Note: the PDK is modified. The flow below ran on IHP SG13G2 with a modified .lib file, in which the cells' delays, pin capacitances and power were randomly rescaled. The results are therefore not those of the original IHP SG13G2. The other PDK files (.lef, .gds, wire RC) are unchanged.

--- src/rtl/alu_pkg.sv ---
// Shared types for the ALU sequencer slice: FSM states, op codes
// and instruction field layout.
package alu_pkg;

    localparam int INSTR_W = 8;
    localparam int FLD_W   = 2;
    localparam int OP_LO   = 6;
    localparam int RI_LO   = 4;
    localparam int RJ_LO   = 2;
    localparam int RK_LO   = 0;

    typedef enum logic [1:0] {
        S_IDLE,
        S_FETCH,
        S_ISSUE,
        S_DONE
    } seq_state_e;

    typedef enum logic [1:0] {
        OP_ADD = 2'd0,
        OP_SUB = 2'd1,
        OP_AND = 2'd2,
        OP_OR  = 2'd3
    } alu_op_e;

    function automatic logic [FLD_W-1:0] fld(
        input logic [INSTR_W-1:0] w,
        input int                 lo
    );
        return w[lo +: FLD_W];
    endfunction

endpackage

--- src/rtl/alu_prog_mem.sv ---
// Program store: single write port, registered read port.
// The read register holds its value until the next enabled read.
module alu_prog_mem
    import alu_pkg::*;
#(
    parameter int DEPTH  = 16,
    parameter int ADDR_W = $clog2(DEPTH)
) (
    input  logic               clk_i,
    input  logic               rst_ni,
    input  logic               wr_en_i,
    input  logic [ADDR_W-1:0]  wr_addr_i,
    input  logic [INSTR_W-1:0] wr_data_i,
    input  logic               rd_en_i,
    input  logic [ADDR_W-1:0]  rd_addr_i,
    output logic [INSTR_W-1:0] rd_data_o
);

    logic [INSTR_W-1:0] mem_q [DEPTH];
    logic [INSTR_W-1:0] rd_data_q;

    // program array write; contents survive reset
    always_ff @(posedge clk_i) begin
        if (wr_en_i) begin
            mem_q[wr_addr_i] <= wr_data_i;
        end
    end

    // read register, cleared by reset so downstream selects start at 0
    always_ff @(posedge clk_i or negedge rst_ni) begin
        if (!rst_ni) begin
            rd_data_q <= '0;
        end else if (rd_en_i) begin
            rd_data_q <= mem_q[rd_addr_i];
        end
    end

    assign rd_data_o = rd_data_q;

endmodule

--- src/rtl/alu_seq_ctrl.sv ---
// Instruction sequencer driving the ALU register-file selects.
// Optional feature macro: ALU_SEQ_LOOP_EN (adds the loop input).
module alu_seq_ctrl
    import alu_pkg::*;
#(
    parameter int PROG_DEPTH = 16,
    parameter int ADDR_W     = $clog2(PROG_DEPTH)
) (
    input  logic              clk,
    input  logic              reset,
    input  logic              load_en,
    input  logic [ADDR_W-1:0] load_addr,
    input  logic [7:0]        load_data,
    input  logic [ADDR_W:0]   prog_len,
    input  logic              start,
    input  logic              hold,
`ifdef ALU_SEQ_LOOP_EN
    input  logic              loop,
`endif
    output logic [1:0]        sel_Ri,
    output logic [1:0]        sel_Rj,
    output logic [1:0]        sel_Rk,
    output logic [1:0]        sel_op,
    output logic              issue,
    output logic [ADDR_W-1:0] pc,
    output logic              busy,
    output logic              done
);

    localparam logic [ADDR_W:0] DEPTH_L = (ADDR_W+1)'(PROG_DEPTH);
    localparam logic [ADDR_W:0] LEN_ONE = (ADDR_W+1)'(1);
    localparam logic [ADDR_W-1:0] PC_ONE = ADDR_W'(1);

    seq_state_e         state_q, state_d;
    logic [ADDR_W-1:0]  pc_q, pc_d;
    logic [ADDR_W:0]    len_q, len_d;
    logic [ADDR_W:0]    len_sat;
    logic               last_w;
    logic               wr_en;
    logic               rd_en;
    logic [INSTR_W-1:0] rd_data;
`ifdef ALU_SEQ_LOOP_EN
    logic               loop_q, loop_d;
`endif

    assign len_sat = (prog_len > DEPTH_L) ? DEPTH_L : prog_len;
    assign last_w  = ({1'b0, pc_q} == (len_q - LEN_ONE));

    // state, pc and run-length registers
    always_ff @(posedge clk or negedge reset) begin
        if (!reset) begin
            state_q <= S_IDLE;
            pc_q    <= '0;
            len_q   <= '0;
        end else begin
            state_q <= state_d;
            pc_q    <= pc_d;
            len_q   <= len_d;
        end
    end

`ifdef ALU_SEQ_LOOP_EN
    // loop request sampled at start and at each wrap-around
    always_ff @(posedge clk or negedge reset) begin
        if (!reset) begin
            loop_q <= 1'b0;
        end else begin
            loop_q <= loop_d;
        end
    end
`endif

    // next-state, pc update and memory strobes
    always_comb begin
        state_d = state_q;
        pc_d    = pc_q;
        len_d   = len_q;
        wr_en   = 1'b0;
        rd_en   = 1'b0;
`ifdef ALU_SEQ_LOOP_EN
        loop_d  = loop_q;
`endif
        unique case (state_q)
            S_IDLE: begin
                wr_en = load_en;
                if (start) begin
                    len_d = len_sat;
                    pc_d  = '0;
`ifdef ALU_SEQ_LOOP_EN
                    loop_d = loop;
`endif
                    if (len_sat != '0) begin
                        state_d = S_FETCH;
                    end else begin
                        state_d = S_DONE;
                    end
                end
            end
            S_FETCH: begin
                if (!hold) begin
                    rd_en   = 1'b1;
                    state_d = S_ISSUE;
                end
            end
            S_ISSUE: begin
                if (!hold) begin
                    if (last_w) begin
`ifdef ALU_SEQ_LOOP_EN
                        if (loop_q && loop) begin
                            pc_d    = '0;
                            loop_d  = loop;
                            state_d = S_FETCH;
                        end else begin
                            state_d = S_DONE;
                        end
`else
                        state_d = S_DONE;
`endif
                    end else begin
                        pc_d    = pc_q + PC_ONE;
                        state_d = S_FETCH;
                    end
                end
            end
            S_DONE: begin
                state_d = S_IDLE;
            end
            default: begin
                state_d = S_IDLE;
            end
        endcase
    end

    alu_prog_mem #(
        .DEPTH  (PROG_DEPTH),
        .ADDR_W (ADDR_W)
    ) u_mem (
        .clk_i     (clk),
        .rst_ni    (reset),
        .wr_en_i   (wr_en),
        .wr_addr_i (load_addr),
        .wr_data_i (load_data),
        .rd_en_i   (rd_en),
        .rd_addr_i (pc_q),
        .rd_data_o (rd_data)
    );

    assign sel_op = fld(rd_data, OP_LO);
    assign sel_Ri = fld(rd_data, RI_LO);
    assign sel_Rj = fld(rd_data, RJ_LO);
    assign sel_Rk = fld(rd_data, RK_LO);
    assign issue  = (state_q == S_ISSUE) && !hold;
    assign busy   = (state_q == S_FETCH) || (state_q == S_ISSUE);
    assign done   = (state_q == S_DONE);
    assign pc     = pc_q;

endmodule

--- config.mk ---
export PLATFORM = ihp-sg13g2
export DESIGN_NAME = alu_seq_ctrl
export DESIGN_NICKNAME = d
export VERILOG_FILES = /design/src/rtl/alu_pkg.sv /design/src/rtl/alu_prog_mem.sv /design/src/rtl/alu_seq_ctrl.sv
export SDC_FILE = /design/constraint.sdc
export NUM_CORES = 1
export LEC_CHECK = 0
export BUFFER_PORTS_ARGS = -buffer_cell sg13g2_buf_2
export CAP_MARGIN = 20
export CORE_UTILIZATION = 36
export CTS_BUF_LIST = sg13g2_buf_8
export DETAILED_ROUTE_END_ITERATION = 10
export LIB_FILES = /design/modified/sg13g2_stdcell_typ_1p20V_25C.lib
export PLACE_DENSITY_LB_ADDON = 0.12
export SYNTH_ARGS = -nofsm -noshare
export SYNTH_HDL_FRONTEND = slang
export SYNTH_SLANG_ARGS = --single-unit
export TNS_END_PERCENT = 20
--- constraint.sdc ---
create_clock -name clk -period 1.5 [get_ports clk]
set_clock_uncertainty 0.1 [all_clocks]
set_input_delay 0.075 -clock clk [delete_from_list [all_inputs] [get_ports clk]]
set_output_delay 0.075 -clock clk [all_outputs]
set_load 0.005 [all_outputs]
--- ihp-sg13g2_excerpts/config.mk ---
# Some lines of ihp-sg13g2/config.mk
# A value set with ?= is a default, which the design's own settings replace.
export DONT_USE_CELLS += \
sg13g2_lgcp_1 \
sg13g2_sighold \
sg13g2_slgcp_1 \
sg13g2_dfrbp_2
export IO_PLACER_V ?= Metal2
export IO_PLACER_H ?= Metal3
export CORE_MARGIN ?= 17.5
export PLACE_DENSITY ?= 0.65
export MIN_ROUTING_LAYER    ?= Metal2
export MAX_ROUTING_LAYER    ?= Metal5
--- ihp-sg13g2_excerpts/tech.lef ---
# Some lines of ihp-sg13g2/lef/sg13g2_tech.lef
LAYER Metal1
  TYPE ROUTING ;
  DIRECTION HORIZONTAL ;
  PITCH 0.42 ;
  WIDTH 0.16 ;
END Metal1
LAYER Metal2
  TYPE ROUTING ;
  DIRECTION VERTICAL ;
  PITCH 0.48 ;
  WIDTH 0.20 ;
END Metal2
LAYER Metal3
  TYPE ROUTING ;
  DIRECTION HORIZONTAL ;
  PITCH 0.42 ;
  WIDTH 0.20 ;
END Metal3
LAYER Metal4
  TYPE ROUTING ;
  DIRECTION VERTICAL ;
  PITCH 0.48 ;
  WIDTH 0.20 ;
END Metal4
LAYER Metal5
  TYPE ROUTING ;
  DIRECTION HORIZONTAL ;
  PITCH 0.42 ;
  WIDTH 0.20 ;
END Metal5
# Some lines of ihp-sg13g2/lef/sg13g2_stdcell.lef
SITE CoreSite
  CLASS CORE ;
  SIZE 0.48 BY 3.78 ;
END CoreSite
--- ihp-sg13g2_excerpts/setRC.tcl ---
# Some lines of ihp-sg13g2/setRC.tcl
# kohm/um and pF/um, for estimates until the routed wires are extracted.
set_layer_rc -layer Metal2 -resistance 2.53519E-03 -capacitance 1.69121E-04
set_layer_rc -layer Metal3 -resistance 1.54329E-03 -capacitance 1.82832E-04
set_layer_rc -layer Metal4 -resistance 6.31424E-04 -capacitance 1.66454E-04
set_layer_rc -layer Metal5 -resistance 6.84051E-04 -capacitance 8.57431E-05
set_wire_rc -signal -resistance 2.07259E-03 -capacitance 1.73072E-04
set_wire_rc -clock -resistance 2.48603E-03 -capacitance 1.44812E-04
--- ihp-sg13g2_excerpts/modified/cells.lib ---
/* modified .lib: these are not the original PDK's values */
/* Excerpt of the modified library that the flow read. It holds, for a selection of cell families,
   the type with the most instances after synthesis of the first run. Some cells of the worst setup
   path after layout of the first run are included. Delay tables are given for some arcs of that
   path, cut to the rows and columns near its slews and loads. Of an arc's conditions, only those
   that set its delay on the path are kept. The other tables are samples, cut to their first index
   points. Other cells, attributes and tables are omitted. */
/* /design/modified/sg13g2_stdcell_typ_1p20V_25C.lib (modified) */
library (sg13g2_stdcell_typ_1p20V_25C) {
  delay_model : table_lookup;
  capacitive_load_unit (1,pf);
  leakage_power_unit : "1pW";
  time_unit : "1ns";
  voltage_unit : "1V";
  nom_voltage : 1.2;
  power_lut_template (POWER_7x7ds1) {
    variable_1 : input_transition_time;
    variable_2 : total_output_net_capacitance;
  }
  lu_table_template (TIMING_DELAY_7x7ds1) {
    variable_1 : input_net_transition;
    variable_2 : total_output_net_capacitance;
  }
  power_lut_template (passive_POWER_7x1ds1) {
    variable_1 : input_transition_time;
  }
  cell (sg13g2_a21oi_1) {
    area : 9.072;
    cell_leakage_power : 76.6996;
    pin (Y) {
      direction : "output";
      function : "!((A1*A2)+B1)";
      timing () {
        related_pin : "A1";
        timing_sense : negative_unate;
        timing_type : combinational;
        cell_rise (TIMING_DELAY_7x7ds1) {
          index_1 ("0.0186, 0.0966, 0.174");
          index_2 ("0.001, 0.0234");
          values ( \
            "0.0356518, 0.135814", \
            "0.0552123, 0.160483", \
            "0.0659198, 0.181224" \
          );
        }
      }
    }
    pin (A1) {
      direction : "input";
      capacitance : 0.00277281;
    }
    pin (A2) {
      direction : "input";
      capacitance : 0.00280553;
    }
    pin (B1) {
      direction : "input";
      capacitance : 0.00264803;
    }
  }
  cell (sg13g2_and2_1) {
    area : 9.072;
    cell_leakage_power : 52.2918;
    pin (X) {
      direction : "output";
      function : "(A*B)";
      timing () {
        related_pin : "A";
        timing_sense : positive_unate;
        timing_type : combinational;
        cell_rise (TIMING_DELAY_7x7ds1) {
          index_1 ("0.0186, 0.0966, 0.174");
          index_2 ("0.001, 0.0234");
          values ( \
            "0.0576788, 0.117521", \
            "0.0856839, 0.146373", \
            "0.104062, 0.16547" \
          );
        }
      }
    }
    pin (A) {
      direction : "input";
      capacitance : 0.00205947;
    }
    pin (B) {
      direction : "input";
      capacitance : 0.00205426;
    }
  }
  cell (sg13g2_buf_1) {
    area : 7.2576;
    cell_leakage_power : 39.7141;
    pin (X) {
      direction : "output";
      function : "A";
      timing () {
        related_pin : "A";
        timing_sense : positive_unate;
        timing_type : combinational;
        cell_rise (TIMING_DELAY_7x7ds1) {
          index_1 ("0.0186, 0.0966, 0.174");
          index_2 ("0.001, 0.0234, 0.039");
          values ( \
            "0.0268385, 0.0622701, 0.0858011", \
            "0.0448061, 0.0805831, 0.104152", \
            "0.0560455, 0.0922207, 0.115745" \
          );
        }
      }
      internal_power () {
        related_pin : "A";
        rise_power (POWER_7x7ds1) {
          index_1 ("0.0186, 0.0966");
          index_2 ("0.001, 0.0234, 0.039");
          values ( \
            "0.00622872, 0.00667562, 0.00666414", \
            "0.00593292, 0.00629923, 0.00638294" \
          );
        }
      }
    }
    pin (A) {
      direction : "input";
      capacitance : 0.00192388;
    }
  }
  cell (sg13g2_dfrbpq_1) {
    area : 48.9888;
    cell_leakage_power : 188.891;
    pin (Q) {
      direction : "output";
      function : "IQ";
      timing () {
        related_pin : "CLK";
        timing_sense : non_unate;
        timing_type : rising_edge;
        cell_fall (TIMING_DELAY_7x7ds1) {
          index_1 ("0.0186, 0.0966, 0.174");
          index_2 ("0.001, 0.0234, 0.039");
          values ( \
            "0.112628, 0.152656, 0.177924", \
            "0.140083, 0.180203, 0.20557", \
            "0.158539, 0.198638, 0.223978" \
          );
        }
      }
    }
    pin (CLK) {
      direction : "input";
      capacitance : 0.00268659;
      internal_power () {
        rise_power (passive_POWER_7x1ds1) {
          index_1 ("0.0186, 0.0966, 0.174");
          values ( \
            "0.0112677, 0.0108737, 0.0109006" \
          );
        }
      }
    }
    pin (D) {
      direction : "input";
      capacitance : 0.00137703;
    }
    pin (RESET_B) {
      direction : "input";
      capacitance : 0.00493406;
    }
    ff (IQ,IQN) {
      clear : "RESET_B'";
      clocked_on : "CLK";
      next_state : "D";
    }
  }
  cell (sg13g2_inv_1) {
    area : 5.4432;
    cell_leakage_power : 40.9521;
    pin (Y) {
      direction : "output";
      function : "!(A)";
      timing () {
        related_pin : "A";
        timing_sense : negative_unate;
        timing_type : combinational;
        cell_rise (TIMING_DELAY_7x7ds1) {
          index_1 ("0.0186, 0.0966, 0.174");
          index_2 ("0.001, 0.0234");
          values ( \
            "0.0197421, 0.081501", \
            "0.0382401, 0.122284", \
            "0.0474809, 0.154589" \
          );
        }
      }
    }
    pin (A) {
      direction : "input";
      capacitance : 0.00249468;
    }
  }
  cell (sg13g2_mux2_1) {
    area : 18.144;
    cell_leakage_power : 130.56;
    pin (X) {
      direction : "output";
      function : "(!S*A0)+(S*A1)";
      timing () {
        related_pin : "S";
        timing_sense : negative_unate;
        timing_type : combinational;
        when : "(A0 * !A1)";
        cell_fall (TIMING_DELAY_7x7ds1) {
          index_1 ("0.3294, 0.6408");
          index_2 ("0.001, 0.0234");
          values ( \
            "0.129794, 0.168063", \
            "0.155682, 0.193965" \
          );
        }
      }
      internal_power () {
        related_pin : "S";
        rise_power (POWER_7x7ds1) {
          index_1 ("0.0186, 0.0966, 0.174");
          index_2 ("0.001, 0.0234");
          values ( \
            "0.0137967, 0.0143752", \
            "0.0136579, 0.014207", \
            "0.0136104, 0.014052" \
          );
        }
      }
    }
    pin (A0) {
      direction : "input";
      capacitance : 0.00247469;
    }
    pin (A1) {
      direction : "input";
      capacitance : 0.0025673;
    }
    pin (S) {
      direction : "input";
      capacitance : 0.00449478;
    }
  }
  cell (sg13g2_nand2_1) {
    area : 7.2576;
    cell_leakage_power : 55.247;
    pin (Y) {
      direction : "output";
      function : "!(A*B)";
      timing () {
        related_pin : "B";
        timing_sense : negative_unate;
        timing_type : combinational;
        cell_fall (TIMING_DELAY_7x7ds1) {
          index_1 ("0.0966, 0.174");
          index_2 ("0.001, 0.0234");
          values ( \
            "0.032235, 0.0891324", \
            "0.0399444, 0.106034" \
          );
        }
      }
    }
    pin (A) {
      direction : "input";
      capacitance : 0.00230874;
    }
    pin (B) {
      direction : "input";
      capacitance : 0.0023825;
    }
  }
  cell (sg13g2_nor2_1) {
    area : 7.2576;
    cell_leakage_power : 46.4372;
    pin (Y) {
      direction : "output";
      function : "!(A+B)";
      timing () {
        related_pin : "B";
        timing_sense : negative_unate;
        timing_type : combinational;
        cell_rise (TIMING_DELAY_7x7ds1) {
          index_1 ("0.0186, 0.0966");
          index_2 ("0.0648, 0.108, 0.18");
          values ( \
            "0.247772, 0.399207, 0.651321", \
            "0.269716, 0.421407, 0.673812" \
          );
        }
      }
    }
    pin (A) {
      direction : "input";
      capacitance : 0.00246295;
    }
    pin (B) {
      direction : "input";
      capacitance : 0.00236444;
    }
  }
  cell (sg13g2_nor2_2) {
    area : 10.8864;
    pin (Y) {
      direction : "output";
      function : "!(A+B)";
      timing () {
        related_pin : "B";
        timing_sense : negative_unate;
        timing_type : combinational;
        cell_rise (TIMING_DELAY_7x7ds1) {
          index_1 ("0.0186, 0.0966");
          index_2 ("0.0234, 0.039");
          values ( \
            "0.0605835, 0.0884347", \
            "0.0812776, 0.109754" \
          );
        }
      }
    }
    pin (A) {
      direction : "input";
      capacitance : 0.00470069;
    }
    pin (B) {
      direction : "input";
      capacitance : 0.0045395;
    }
  }
  cell (sg13g2_o21ai_1) {
    area : 9.072;
    cell_leakage_power : 45.5904;
    pin (Y) {
      direction : "output";
      function : "!((A1+A2)*B1)";
      timing () {
        related_pin : "A1";
        timing_sense : negative_unate;
        timing_type : combinational;
        cell_rise (TIMING_DELAY_7x7ds1) {
          index_1 ("0.0186, 0.0966");
          index_2 ("0.001, 0.0234, 0.039");
          values ( \
            "0.0374312, 0.125231, 0.185351", \
            "0.053395, 0.143378, 0.203656" \
          );
        }
      }
    }
    pin (A1) {
      direction : "input";
      capacitance : 0.00286582;
    }
    pin (A2) {
      direction : "input";
      capacitance : 0.00283951;
    }
    pin (B1) {
      direction : "input";
      capacitance : 0.00272819;
    }
  }
  cell (sg13g2_or3_1) {
    area : 12.7008;
    pin (X) {
      direction : "output";
      function : "(A+B+C)";
      timing () {
        related_pin : "C";
        timing_sense : positive_unate;
        timing_type : combinational;
        cell_fall (TIMING_DELAY_7x7ds1) {
          index_1 ("0.0186, 0.0966, 0.174");
          index_2 ("0.001, 0.0234");
          values ( \
            "0.104755, 0.174245", \
            "0.131414, 0.201509", \
            "0.152859, 0.22417" \
          );
        }
      }
    }
    pin (A) {
      direction : "input";
      capacitance : 0.00238669;
    }
    pin (B) {
      direction : "input";
      capacitance : 0.00232542;
    }
    pin (C) {
      direction : "input";
      capacitance : 0.00221083;
    }
  }
  cell (sg13g2_or4_1) {
    area : 14.5152;
    cell_leakage_power : 44.6792;
    pin (X) {
      direction : "output";
      function : "(A+B+C+D)";
    }
    pin (A) {
      direction : "input";
      capacitance : 0.00238082;
    }
    pin (B) {
      direction : "input";
      capacitance : 0.00229738;
    }
    pin (C) {
      direction : "input";
      capacitance : 0.00226724;
    }
    pin (D) {
      direction : "input";
      capacitance : 0.00219171;
    }
  }
  cell (sg13g2_tiehi) {
    area : 7.2576;
    cell_leakage_power : 24.3878;
    pin (L_HI) {
      direction : "output";
      function : "1";
    }
  }
  cell (sg13g2_xnor2_1) {
    area : 14.5152;
    cell_leakage_power : 74.0115;
    pin (Y) {
      direction : "output";
      function : "!(A^B)";
      timing () {
        related_pin : "A";
        timing_sense : non_unate;
        timing_type : combinational;
        cell_rise (TIMING_DELAY_7x7ds1) {
          index_1 ("0.0186, 0.0966, 0.174");
          index_2 ("0.001, 0.0234");
          values ( \
            "0.0435169, 0.149132", \
            "0.0655502, 0.174866", \
            "0.0792378, 0.197094" \
          );
        }
      }
    }
    pin (A) {
      direction : "input";
      capacitance : 0.00505961;
    }
    pin (B) {
      direction : "input";
      capacitance : 0.00457948;
    }
  }
}
Results with the modified .lib:
# Yosys cells after proc, flatten, opt, wreduce, memory -nomap -nowiden
# Memory sizes are Yosys's and may differ from the RTL's. A register that Yosys moved wholly into a read port is not among the register bits.
# Cells that the tools add are included.
[totals] reg_bits=11 elab_cells=41 output_inout_bits=15 latchBits=0 ram_bits=128 inputBits=22 memories=1 mem_bits_ro=0
[memory_table] memory="u_mem.mem_q" depth=16 width=8 rd=1 rd_ports_with_merged_regs=1 wr=1 line_no="alu_prog_mem.sv:19" rtl="logic [INSTR_W-1:0] mem_q [DEPTH];"
[op_classes] bitwise=0 add_sub_neg=2 n_eq_ne=8 mul=0 reduce_logical=10 shift=0 n_div=0 n_mux=16 n_lt_le_gt_ge=1
[ops] cell="2-to-1 mux 4 bit" count=3
[ops] cell="2-to-1 mux 2 bit" count=5
[ops] cell="!= test 2 bit (second input constant)" count=4
[ops] cell="one-hot mux 2 bit (4 select lines)" count=1
[ops] cell="one-hot mux 4 bit (2 select lines)" count=1
[ops] cell="equality test 4 x 5 -> 1 bit" count=1
[ops] cell="> comparator 5 bit (second input constant)" count=1
[ops] cell="2-to-1 mux 1 bit" count=5
[ops] cell="2-to-1 mux 5 bit" count=1
[ops] cell="nonzero test 5 bit" count=1
[ops] cell="subtractor 5 x 1 -> 5 bit (second input constant)" count=1
[ops] cell="adder 4 x 1 -> 4 bit (second input constant)" count=1
[ops] cell="equality test 2 bit (second input constant)" count=2
[ops] cell="AND reduction 4 bit" count=1
[ops] cell="AND reduction 3 bit" count=1
[ops] cell="equality test 2 x 1 -> 1 bit (second input constant)" count=1
[ops] cell="zero test 1 bit" count=2
[ops] cell="zero test 2 bit" count=1
[ops] cell="AND reduction 2 bit" count=1
[ops] cell="nonzero test 2 bit" count=1
[ops] cell="logical AND 1 bit" count=1
[ops] cell="logical OR 1 bit" count=1

# Depth between registers and ports, before layout
# Gate-level depths: netlist of the first run.
[depth] word_depth=6 mapped_depth=9 ltp_nobuf=6

# Cells and area by module
# From an unflattened synthesis of the first run, not the netlist that was laid out.
[hier_totals] cells_unflattened=522 area_unflattened_um2=12916.6
[by_module_without_submodules] module="alu_prog_mem" instances=1 area_per_inst_um2=11672.0 cells_per_inst=442 seq_area_each_um2=6662.5
[by_module_without_submodules] module="alu_seq_ctrl" instances=1 area_per_inst_um2=1244.6 cells_per_inst=80 seq_area_each_um2=538.9

# Least setup slack after synthesis of the first run
# No wires, ideal clock.
[synth_path] path_type="reg2reg" start="reg pc_q[1] (netlist: pc[1])" end="reg pc_q[0] (netlist: pc[0])" setup_ps=83 required_time_ps=1317 t_arrival_ps=700 stages_incl_launch_ff=10 path_slack_ps=617 path_buffers=3 synth_period_minus_slack_ps=883 path_cell_list="dfrbpq_1 -> buf_16 -> xnor2_1 -> nor3_2 -> a21oi_1 -> or4_1 -> buf_4 -> and2_1 -> buf_4 -> mux2_1"
[synth_via] elab_chain_len=3
[synth_lines] element="start, declared" line_no="alu_seq_ctrl.sv:35" rtl="logic [ADDR_W-1:0] pc_q, pc_d;"
[synth_lines] element="start signal, assigned" line_no="alu_seq_ctrl.sv:57" rtl="pc_q <= pc_d;"
[synth_lines] element="equality test 4 x 5 -> 1 bit" line_no="alu_seq_ctrl.sv:47" rtl="assign last_w = ({1'b0, pc_q} == (len_q - LEN_ONE));"
[synth_lines] element="!= test 2 bit (no line)"
[synth_lines] element="AND reduction 4 bit (no line)"
# No other way between the ends.
# A chain may end at the register's enable or synchronous reset.

# Worst setup path in the final report of the first run
[layout_path] start="reg state_q[0]" end="mem u_mem.mem_q[6][6]"
[layout_via] elab_chain_len=4
[layout_lines] element="start, declared" line_no="alu_seq_ctrl.sv:34" rtl="seq_state_e state_q, state_d;"
[layout_lines] element="start signal, assigned" line_no="alu_seq_ctrl.sv:56" rtl="state_q <= state_d;"
[layout_lines] element="zero test 2 bit" line_no="alu_seq_ctrl.sv:83" rtl="unique case (state_q)"
[layout_lines] element="2-to-1 mux 1 bit" line_no="alu_seq_ctrl.sv:83"
[layout_lines] element="2-to-1 mux 1 bit" line_no="alu_prog_mem.sv:24" rtl="if (wr_en_i) begin"
[layout_lines] element="2-to-1 mux 1 bit (implied by the code)" line_no="alu_prog_mem.sv:25" rtl="mem_q[wr_addr_i] <= wr_data_i;"
[layout_lines] element="end, declared" line_no="alu_prog_mem.sv:19"
# No other way between the ends.

# Use of the excerpt's cells after synthesis of the first run
[synth_cells_by_type] cell="mux2_1" count=149 area_um2=2703.5
[synth_cells_by_type] cell="dfrbpq_1" count=147 area_um2=7201.4
[synth_cells_by_type] cell="buf_1" count=45 area_um2=326.6
[synth_cells_by_type] cell="nand2_1" count=26 area_um2=188.7
[synth_cells_by_type] cell="nor2_1" count=25 area_um2=181.4
[synth_cells_by_type] cell="o21ai_1" count=15 area_um2=136.1
[synth_cells_by_type] cell="a21oi_1" count=7 area_um2=63.5
[synth_cells_by_type] cell="inv_1" count=6 area_um2=32.7
[synth_cells_by_type] cell="xnor2_1" count=3 area_um2=43.5
[synth_cells_by_type] cell="or4_1" count=2 area_um2=29.0
[synth_cells_by_type] cell="and2_1" count=2 area_um2=18.1
[synth_cells_by_type] cell="or3_1" count=1 area_um2=12.7
[synth_cells_by_type] cell="nor2_2" count=1 area_um2=10.9
[synth_cells_by_type] cell="tiehi" count=1 area_um2=7.3
[synth_cells_by_type] cell="types not in the excerpt (17)" count=102 area_um2=1814.3
[synth_cells_by_type] cell="all cells" count=532 area_um2=12769.6

# Worst setup path after layout of the first run, arc by arc
# Extracted parasitics: loads include the wires, and delays are computed at the effective capacitance, not at the whole load.
[layout_launch] path_type="reg2reg" launch_clk_at_ns=0.1411
[layout_path_arcs] cell="dfrbpq_1" pins="CLK -> Q" edges="rise -> fall" input_wire_delay_ns=0.0000 in_slew_ns=0.0138 fanout=7 load_pF=0.0257 cell_delay_ns=0.1546
[layout_path_arcs] cell="nor2_2" pins="B -> Y" edges="fall -> rise" input_wire_delay_ns=0.0002 in_slew_ns=0.0617 fanout=5 load_pF=0.0353 cell_delay_ns=0.0930
[layout_path_arcs] cell="nand2_1" pins="B -> Y" edges="rise -> fall" input_wire_delay_ns=0.0013 in_slew_ns=0.0980 fanout=2 load_pF=0.0057 cell_delay_ns=0.0444
[layout_path_arcs] cell="or3_1" pins="C -> X" edges="fall -> fall" input_wire_delay_ns=0.0000 in_slew_ns=0.0274 fanout=4 load_pF=0.0156 cell_delay_ns=0.1529
[layout_path_arcs] cell="nor2_1" pins="B -> Y" edges="fall -> rise" input_wire_delay_ns=0.0001 in_slew_ns=0.0672 fanout=8 load_pF=0.0655 cell_delay_ns=0.2634
[layout_path_arcs] cell="mux2_1" pins="S -> X" edges="rise -> fall" input_wire_delay_ns=0.0008 in_slew_ns=0.3312 fanout=1 load_pF=0.0051 cell_delay_ns=0.1369
[layout_capture] t_arrival_ns=0.9887 required_time_ns=1.4557 path_slack_ns=0.4670

Results with the modified .lib:
==> run metrics, run 1 <==
register area share after synthesis=56.4%; Inst Count DP=686; share of layout cells above drive strength 1=11.5%; largest family of logic cells by synthesized area=multiplexers; drt total wl=24200 um; CTS tree=done; initial antenna violation count=0; first-pass GRT wire length=36600 um; pwr dens=1020 mW/mm2; maxcap violations=0; Area after DPL=0.0139 mm2; register area=0.00720 mm2; violated checks=fanout limit; antenna viol nets, final=0; Slew HR=86.8%; final setup vio count=0; fill count=2031; CORE AREA=0.0348 mm2; worst skew pair latency=140 ps; die height=223 um; Synth Instances=532; yosys warns=1; Hold Buf Count CTS=17; Total GRT Usage=6.52%; Simple-Gate Fraction of Synth Area=7.69%; status=finished, violations left; slew at the pin closest to its max-slew limit=331 ps; Avg Inst Size Synth=24.0 um2; top_reg_cell synth=dfrbpq_1; Hold Crit Start=load_data[2]; 1st-iter DRT viols=168; worst reg-to-reg path cell count=5; CTS clk-pin slew, worst paths=10 ps; pin count of the biggest net entering global routing=17; Area Overhead vs Synth=20.4%; row cnt=49; DRC viols=0; GPL Wtd Cong=0.477; crit-path max FO=8; starting density of the core=36.7%; top post-synthesis cells by area=dfrbpq_1 56%, mux2_1 21%, mux4_1 8.1%, buf_1 2.6%, nand2_1 1.5%; reg-to-reg setup timing slack=470 ps; # clock sinks=147; unrepaired setup endpoints after global routing=no; Reg-to-Reg End=u_mem.mem_q[6][6]$_DFFE_PP_; WHS Endpoint=u_mem.mem_q[10][2]$_DFFE_PP_; Vias/cell=5.82; Yosys top cell by area=dfrbpq_1; worst hold stages=3; H-tree levels=5; Final Hold Viols=0; max-fanout violation count=1; Total Neg Setup Slack=0 ps; Die Span X=223 um; DR WL/cell=31.6 um; Max Freq=0.968 GHz; total CTS buffers=49; Boundary Pins=37; Setup Fix Bufs, Post-CTS=0; Post-Synthesis Cell Area=0.0128 mm2; Power Total=15.7 mW; LEAKAGE=548 nW; min Tclk post-route=1030 ps; Min Hold Slack=20.6 ps; Total Nets Final=776; Slew Limit Fails=0; First-pass DRT Iterations=4; I/O Buffers=36; PostCTS Resize Cnt=0; IR drop worst, VDD=0.0142 V; Reg-to-Reg Start=state_q[0]$_DFFE_PN0P_; period utilisation layout=68.9%; xor-xnor portion of the synthesized cell area=0.455%; Compound-Gate Fraction of Synth Area=2.05%; vias in the first global route=4903; post-synth cell types=31; critical path class=reg -> reg; Seq cells post-synth=147; Multi-input gate area=0.00503 mm2; diode count=0; CP Capture Type=flip-flop; full die area=0.0499 mm2; crit start category=flip-flop; Final Instance Area=0.0154 mm2; mux cell area share after synthesis=29.2%; Worst Hold Class=in -> reg; Critical Path AT=990 ps; Layout Cells excl Fill=765; Synth top area share=56.4%; Max clock buf depth=3; Root Buffer=buf_8; WP data required=1460 ps; DP HPWL=17600 um; grt total ovfl=0; via count=4455; num tapcells=0
-- kinds of logic (layout without fill, tap and decap cells) --
family	after synthesis	in the layout
buffers and inverters	63	169
other	1	128
xor gates and xnor gates	4	4
and+or+nand+nor	114	114
AOI/OAI and AO/OA	27	27
muxes	176	176
DFF	147	147
-- cell usage in the layout, fill, tap and decap left out, types with 2 or more instances in the layout --
| cell | synthesis | layout |
|---|---|---|
| a21oi_1 | 7 | 7 |
| mux2_1 | 149 | 149 |
| buf_1 | 45 | 47 |
| inv_1 | 6 | 19 |
| buf_8 | 1 | 49 |
| a22oi_1 | 3 | 3 |
| nand2b_1 | 18 | 18 |
| nor4_1 | 4 | 4 |
| dlygate4sd3_1 | 0 | 17 |
| nand4_1 | 2 | 2 |
| dfrbpq_1 | 147 | 147 |
| nor2_1 | 25 | 25 |
| nand3_1 | 16 | 16 |
| mux4_1 | 27 | 27 |
| o21ai_1 | 15 | 15 |
| buf_2 | 7 | 36 |
| tiehi | 1 | 128 |
| nor2b_1 | 6 | 6 |
| nor3_1 | 9 | 9 |
| xnor2_1 | 3 | 3 |
| and2_1 | 2 | 2 |
| or4_1 | 2 | 2 |
| a221oi_1 | 2 | 2 |
| nand2_1 | 26 | 26 |
-- where the power goes --
part / internal, mW / switching, mW
Sequential: 7.75 / 0.574
Clock: 2.66 / 1.18
Combinational: 2.56 / 1.01
-- area by class of cell --
type	instances	share of cell area, %
Sequential cell	147	46.8
Inverter	7	0.260
Multi-Input combinational cell	321	32.7
Clock buffer	49	7.52
Timing Repair Buffer	100	6.15
Clock inverter	13	0.460
Tie cell	128	6.04
-- worst max-delay path by stage --
stage / start / endpoint
6_report: state_q[0]$_DFFE_PN0P_ / u_mem.mem_q[6][6]$_DFFE_PP_
5_1_grt: state_q[0]$_DFFE_PN0P_ / u_mem.mem_q[6][6]$_DFFE_PP_
4_1_cts: state_q[0]$_DFFE_PN0P_ / u_mem.mem_q[6][6]$_DFFE_PP_
3_5_place_dp: state_q[0]$_DFFE_PN0P_ / u_mem.mem_q[6][0]$_DFFE_PP_
3_3_place_gp: state_q[0]$_DFFE_PN0P_ / u_mem.mem_q[5][4]$_DFFE_PP_
2_1_floorplan: pc[1]$_DFFE_PN0P_ / pc[0]$_DFFE_PN0P_
-- flip-flops by register name, indices dropped and copies added, names as in the netlist --
register         flops
u_mem.mem_q        128
pc                   4
u_mem.rd_data_o      8
len_q                5
state_q              2
-- cells in the mapped netlist (2+ instances only) --
library cell and n:
and2_1 2, nor2b_1 6, nand4_1 2, nor2_1 25, nand2_1 26, a21oi_1 7
or4_1 2, a22oi_1 3, nand3_1 16, mux4_1 27, buf_4 2, mux2_1 149
buf_2 7, dfrbpq_1 147, nor3_1 9, a221oi_1 2, xnor2_1 3, nor4_1 4
o21ai_1 15, buf_1 45, inv_1 6, nand2b_1 18
-- critical path: stages (launching register included) --
cell and delay (ps):
dfrbpq_1 150, nor2_2 90, nand2_1 40, or3_1 150
nor2_1 260, mux2_1 140
-- per-stage QoR --
stage                     util (%)  setup slack (ps)
final                         44.2               467
after global routing          44.2               410
after CTS                     44.2               470
after detailed placement      39.9               477
after global placement        39.9               487
after floorplan                  -               617
-- metal layers --
layer   share of wire, %  vias to the layer above  global-route usage, %  wire length [um]
Metal1                 -                     2356                      -                 -
Metal2                52                     2035                   15.8             12700
Metal3                45                       64                   10.6             10900
Metal4               2.4                        0                  0.165               588
Metal5                 0                        -                      0                 0
Note: power is estimated with default switching activity, not from simulation.
==> run 2, diff against run 1 <==
==> constraint.sdc (replaced) <==
create_clock -name clk -period 0.9 [get_ports clk]
set_clock_uncertainty 0.1 [all_clocks]
set_input_delay 0.045 -clock clk [delete_from_list [all_inputs] [get_ports clk]]
set_output_delay 0.045 -clock clk [all_outputs]
set_load 0.005 [all_outputs]
Results with the modified .lib:
==> run 2 against run 1 <==
  * The flow still finishes with violations (fanout limit)
  * Via count grew 3.2%
  * Setup slack worse by 450 ps
  * Global-route usage increased by 0.088 points
  * Non-clock buffer count grew 44
  * Sequential power rose by 66%
  * Hold slack lost 6.2 ps
  * Critical path depth is 2 higher
  * Maximum frequency rose by 17%
  * Critical endpoint is now pc[2]$_DFFE_PN0P_
==> run metrics, run 2 (synthesis results as in run 1) <==
first-pass GRT wire length=37300 um (was 36600 um); Power Total=26.4 mW (was 15.7 mW); starting density of the core=36.7% (unchanged); die height=223 um (unchanged); worst path bufs/invs=1 (was 0); Slew Limit Fails=0 (unchanged); top sig layer=Metal4 (unchanged); pin count of the biggest net entering global routing=17 (unchanged); full die area=0.0499 mm2 (unchanged); violated checks=fanout limit (unchanged); Final Hold Viols=0 (unchanged); Most flops, register=u_mem.mem_q (unchanged); vias in the first global route=5090 (was 4903); Die Span X=223 um (unchanged); Cell Chain, Critical Path=xnor2_1, nor3_2, a21oi_2, or4_1, and2_1, buf_2, o21ai_1 (was nor2_2, nand2_1, or3_1, nor2_1, mux2_1); Worst Hold Class=in -> reg (unchanged); 1st-iter DRT viols=186 (was 168); Boundary Pins=37 (unchanged); Combinational Power Share=23.5% (was 22.7%); Slowest-stage cell, CP=or4_1 (was nor2_1); max FFs per register=128 (unchanged); row cnt=49 (unchanged); drt total wl=24200 um (about the same); switching power=4.68 mW (was 2.76 mW); DRC viols=0 (unchanged); switch share=17.7% (was 17.6%); CP Capture Type=flip-flop (unchanged); Crit path max-delay family=simple AND/OR/NAND/NOR gates (unchanged); unrepaired setup endpoints after global routing=yes (was no); commonest non-fill, non-tap cell in the layout=mux2_1 (unchanged); maxcap violations=0 (unchanged); Slew HR=94.0% (was 86.8%); Critical Path AT=840 ps (was 990 ps); # clock sinks=147 (unchanged); H-tree levels=5 (unchanged); Internal=21.8 mW (was 13.0 mW); share of layout cells above drive strength 1=14.0% (was 11.5%); LEAKAGE=536 nW (was 548 nW); period utilisation layout=98.3% (was 68.9%); Min Hold Slack=14.4 ps (was 20.6 ps); CTS tree=done (unchanged); Metal3 wire len=10900 um (about the same); pwr dens=1670 mW/mm2 (was 1020 mW/mm2); DP HPWL=18100 um (was 17600 um); Root Buffer=buf_8 (unchanged); Layout Cells excl Fill=809 (was 765); antenna viol nets, final=0 (unchanged); diode count=0 (unchanged); fill count=2028 (was 2031); min Tclk post-route=885 ps (was 1030 ps); Vias/cell=5.68 (was 5.82); initial antenna violation count=0 (unchanged); via count=4598 (was 4455); GPL Wtd Cong=0.476 (was 0.477); commonest non-fill, non-tap cells in the layout=149 x mux2_1, 146 x dfrbpq_1, 128 x tiehi (was 149 x mux2_1, 147 x dfrbpq_1, 128 x tiehi); DR WL/cell=30.0 um (was 31.6 um); Inst Count DP=723 (was 686); IR drop worst, VDD=0.0157 V (was 0.0142 V); Max Freq=1.13 GHz (was 0.968 GHz); max-fanout violation count=1 (unchanged); CORE AREA=0.0348 mm2 (unchanged); final setup vio count=0 (unchanged); crit-path max FO=5 (was 8); delay of the slowest cell on the worst path=190 ps (was 260 ps); Area Overhead vs Synth=23.8% (was 20.4%); Max clock buf depth=3 (unchanged); Total Nets Final=820 (was 776); slew at the pin closest to its max-slew limit=150 ps (was 331 ps); critical path class=reg -> reg (unchanged); WL Metal2=13000 um (was 12700 um); num tapcells=0 (unchanged); WP data required=850 ps (was 1460 ps); I/O Buffers=36 (unchanged); Total GRT Usage=6.61% (was 6.52%); total CTS buffers=49 (unchanged); First-pass DRT Iterations=4 (unchanged); worst skew pair latency=140 ps (about the same); grt total ovfl=0 (unchanged); Metal4 wire len=368 um (was 588 um); crit start category=flip-flop (unchanged); Seq pwr share=52.2% (was 52.9%); status=finished, violations left (unchanged); CTS clk-pin slew, worst paths=10 ps (about the same); clock share of power=24.3% (was 24.4%)
[run 2: cell types whose count changed in the layout (fill, tap and decap cells not counted)]
cell,delta
a21oi_2,+2
dfrbpq_2,+1
buf_2,+21
dfrbpq_1,-1
buf_1,+17
a21oi_1,-2
dlygate4sd3_1,+6
nor3_1,-1
nor3_2,+1
[run 2: final cells by class]
cell class	instances	area, um2	area share, %
sequential	147	7200	45.6
multi-input combinational	321	5050	32.0
timing repair buffer	144	1360	8.59
clock buffer	49	1160	7.31
tie	128	929	5.88
clock inverter	13	70.8	0.448
inverter	7	39.9	0.253
[run 2: metal layers]
layer / GRT usage (%) / vias up
Metal1: - / 2461
Metal2: 16.2 / 2078
Metal3: 10.8 / 59
Metal4: 0 / 0
Metal5: 0 / -
[run 2: tightest hold or removal path, delay by kind of cell]
kind | cells | cell delay (ps)
compound gates | 1 | 40
buf+inv | 2 | 110
simple gates | 1 | 30
[run 2: power groups by stage]
| stage | registers [mW] | clock network (mW) | logic [mW] |
|---|---|---|---|
| after floorplan | 13.5 | 0 | 5.04 |
| after global placement | 13.8 | 0 | 6.01 |
| after detailed placement | 13.9 | 0 | 6.07 |
| after CTS | 13.8 | 6.50 | 6.24 |
| after global routing | 14.0 | 6.83 | 6.73 |
| final | 13.8 | 6.42 | 6.23 |
[run 2: path summary, 6_finish.rpt]
kind,startpoint,endpoint,slack [ps],cells after the start
setup / recovery,len_q[1]$_DFFE_PN0P_,pc[2]$_DFFE_PN0P_,10,7
hold / removal,start,len_q[3]$_DFFE_PN0P_,10,4
setup reg to reg,len_q[1]$_DFFE_PN0P_,pc[2]$_DFFE_PN0P_,10,7
hold reg to reg,u_mem.rd_data_o[1]$_DFFE_PN0P_,u_mem.rd_data_o[1]$_DFFE_PN0P_,80,2
max in group asynchronous,reset,pc[0]$_DFFE_PN0P_,400,3
min in group asynchronous,reset,len_q[4]$_DFFE_PN0P_,150,2
[run 2: repair_timing]
action / in CTS / in global routing
hold buffers: 23 / 0
setup buffers: 0 / 1
endpoints found under the hold margin: 68 / 0
setup endpoints to repair: 0 / 8
gates resized for setup: 0 / 8
[run 2: metrics by stage]
stage	setup TNS [ps]	utilization (%)	area (um2)	setup WS, ps
2_1_floorplan	0	-	13700	16.5
3_3_place_gp	0	40.8	14200	40.7
3_5_place_dp	0	40.8	14200	18.6
4_1_cts	0	45.4	15800	18.6
5_1_grt	-74.0	45.5	15800	-28.7
6_report	0	45.5	15800	14.9
==> run 3, diff against run 2 <==
--- a/config.mk
+++ b/config.mk
@@ -10,6 +10,8 @@
 export CORE_UTILIZATION = 36
 export CTS_BUF_LIST = sg13g2_buf_8
 export DETAILED_ROUTE_END_ITERATION = 10
+export GPL_TIMING_DRIVEN = 1
+export HOLD_SLACK_MARGIN = 0.1
 export LIB_FILES = /design/modified/sg13g2_stdcell_typ_1p20V_25C.lib
 export PLACE_DENSITY_LB_ADDON = 0.12
 export SYNTH_ARGS = -nofsm -noshare
Results with the modified .lib:
==> run 3 against run 2 <==
  * The flow still finishes with violations (fanout limit)
  * Global-route usage about the same
  * Count of clock-buffer cells in the layout unchanged
  * First-iteration DRC count increased by 2.7%
  * Clock power about the same
  * Largest cell class unchanged
==> run metrics, run 3 (synthesis results as in run 1) <==
commonest non-fill, non-tap cell in the layout=mux2_1 (unchanged); WL Metal2=13200 um (was 13000 um); Metal3 wire len=10900 um (about the same); Crit path max-delay family=simple AND/OR/NAND/NOR gates (unchanged); Slew Limit Fails=0 (unchanged); pwr dens=1660 mW/mm2 (was 1670 mW/mm2); Vias/cell=5.66 (was 5.68); Min Hold Slack=94.0 ps (was 14.4 ps); GPL Wtd Cong=0.476 (unchanged); Total GRT Usage=6.64% (was 6.61%); unrepaired setup endpoints after global routing=yes (unchanged); die height=223 um (unchanged); maxcap violations=0 (unchanged); clock share of power=24.1% (was 24.3%); pin count of the biggest net entering global routing=17 (unchanged); delay of the slowest cell on the worst path=190 ps (about the same); Total Neg Setup Slack=0 ps (unchanged); Combinational Power Share=24.0% (was 23.5%); LEAKAGE=532 nW (was 536 nW); total CTS buffers=49 (unchanged); worst path bufs/invs=1 (unchanged); Internal=21.9 mW (was 21.8 mW); initial antenna violation count=0 (unchanged); share of layout cells above drive strength 1=13.9% (was 14.0%); Worst Hold Class=reg -> reg (was in -> reg); Max Freq=1.13 GHz (about the same); via count=4659 (was 4598); Critical Path AT=840 ps (about the same); max FFs per register=128 (unchanged); I/O Buffers=36 (unchanged); crit-path max FO=5 (unchanged); diode count=0 (unchanged); antenna viol nets, final=0 (unchanged); Max clock buf depth=3 (unchanged); WP data required=850 ps (about the same); full die area=0.0499 mm2 (unchanged); Slew HR=93.9% (was 94.0%); H-tree levels=5 (unchanged); DRC viols=0 (unchanged); DP HPWL=18100 um (unchanged); 1st-iter DRT viols=191 (was 186); first-pass GRT wire length=37600 um (was 37300 um); Final Hold Viols=0 (unchanged); Most flops, register=u_mem.mem_q (unchanged); Seq pwr share=51.8% (was 52.2%); CP Capture Type=flip-flop (unchanged); # clock sinks=147 (unchanged); period utilisation layout=98.6% (was 98.3%); Total Nets Final=834 (was 820); Metal4 wire len=230 um (was 368 um); slew at the pin closest to its max-slew limit=152 ps (was 150 ps); switch share=17.7% (about the same); Area Overhead vs Synth=25.5% (was 23.8%); DR WL/cell=29.6 um (was 30.0 um); critical path class=reg -> reg (unchanged); commonest non-fill, non-tap cells in the layout=149 x mux2_1, 146 x dfrbpq_1, 128 x tiehi (unchanged); CTS clk-pin slew, worst paths=10 ps (about the same); Die Span X=223 um (unchanged); final setup vio count=0 (unchanged); crit start category=flip-flop (unchanged); IR drop worst, VDD=0.0131 V (was 0.0157 V); drt total wl=24400 um (was 24200 um); Cell Chain, Critical Path=xnor2_1, nor3_2, a21oi_2, or4_1, and2_1, buf_2, o21ai_1 (unchanged); CORE AREA=0.0348 mm2 (unchanged); switching power=4.71 mW (was 4.68 mW); Layout Cells excl Fill=823 (was 809); row cnt=49 (unchanged); Inst Count DP=723 (unchanged); violated checks=fanout limit (unchanged); grt total ovfl=0 (unchanged); Util after Layout=46.1% (was 45.5%); vias in the first global route=5155 (was 5090); Root Buffer=buf_8 (unchanged); num tapcells=0 (unchanged); Slowest-stage cell, CP=or4_1 (unchanged); min Tclk post-route=888 ps (was 885 ps); worst skew pair latency=140 ps (about the same); CTS tree=done (unchanged); First-pass DRT Iterations=4 (unchanged); starting density of the core=36.7% (unchanged); status=finished, violations left (unchanged); Boundary Pins=37 (unchanged); max-fanout violation count=1 (unchanged)
==> run 3: cell count changes in the layout (fill, tap and decap cells not counted), sizes merged <==
cell         delta
buf             +2
dlygate4sd3    +12
==> run 3: cell type report <==
class	instances	area [um2]
Clock buffer	49	1160
Clock inverter	13	70.8
Fill cell	2015	18700
Inverter	7	39.9
Multi-Input combinational cell	321	5050
Sequential cell	147	7200
Tie cell	128	929
Timing Repair Buffer	158	1570
==> run 3: final timing paths <==
check                                               start                             end  slack (ps)  cells after the start
max                                  len_q[1]$_DFFE_PN0P_               pc[2]$_DFFE_PN0P_          10                      7
min                        u_mem.rd_data_o[2]$_DFFE_PN0P_  u_mem.rd_data_o[2]$_DFFE_PN0P_          90                      2
max reg2reg                          len_q[1]$_DFFE_PN0P_               pc[2]$_DFFE_PN0P_          10                      7
min reg2reg                u_mem.rd_data_o[2]$_DFFE_PN0P_  u_mem.rd_data_o[2]$_DFFE_PN0P_          90                      2
max in group asynchronous                           reset               pc[0]$_DFFE_PN0P_         400                      3
min in group asynchronous                           reset            len_q[4]$_DFFE_PN0P_         150                      2
==> run 3: power groups by stage <==
stage / Combinational [mW] / Sequential, mW / Clock [mW]
3_3_place_gp: 6.01 / 13.8 / 0
4_1_cts: 6.38 / 13.8 / 6.50
3_5_place_dp: 6.07 / 13.9 / 0
6_report: 6.40 / 13.8 / 6.42
5_1_grt: 6.91 / 14.0 / 6.83
2_1_floorplan: 5.04 / 13.5 / 0
==> run 3: worst min-delay path, stage by stage, from the launching register on <==
cell      delay, ps
dfrbpq_1        120
nand2_1          20
nand3_1          30
==> run 3: metrics by stage <==
stage	area (um2)	worst slack, ps	total power [mW]
finish	16000	12.4	26.6
global route	16000	-24.9	27.7
CTS	16000	3.48	26.7
detailed placement	14200	18.6	19.9
global placement	14200	40.7	19.8
floorplan	13700	16.5	18.5
==> run 3: what timing repair did <==
item,in CTS,in global routing
setup endpoints to repair,0,14
endpoints found under the hold margin,166,0
setup buffers,0,3
gates resized for setup,0,10
hold buffers,36,0
==> run 3: per-layer routing <==
metal	vias to the layer above	part of all wire, %	GRT usage [%]
Metal1	2490	-	-
Metal2	2126	54	16.3
Metal3	43	45	10.8
Metal4	0	0.94	0
Metal5	-	0	0
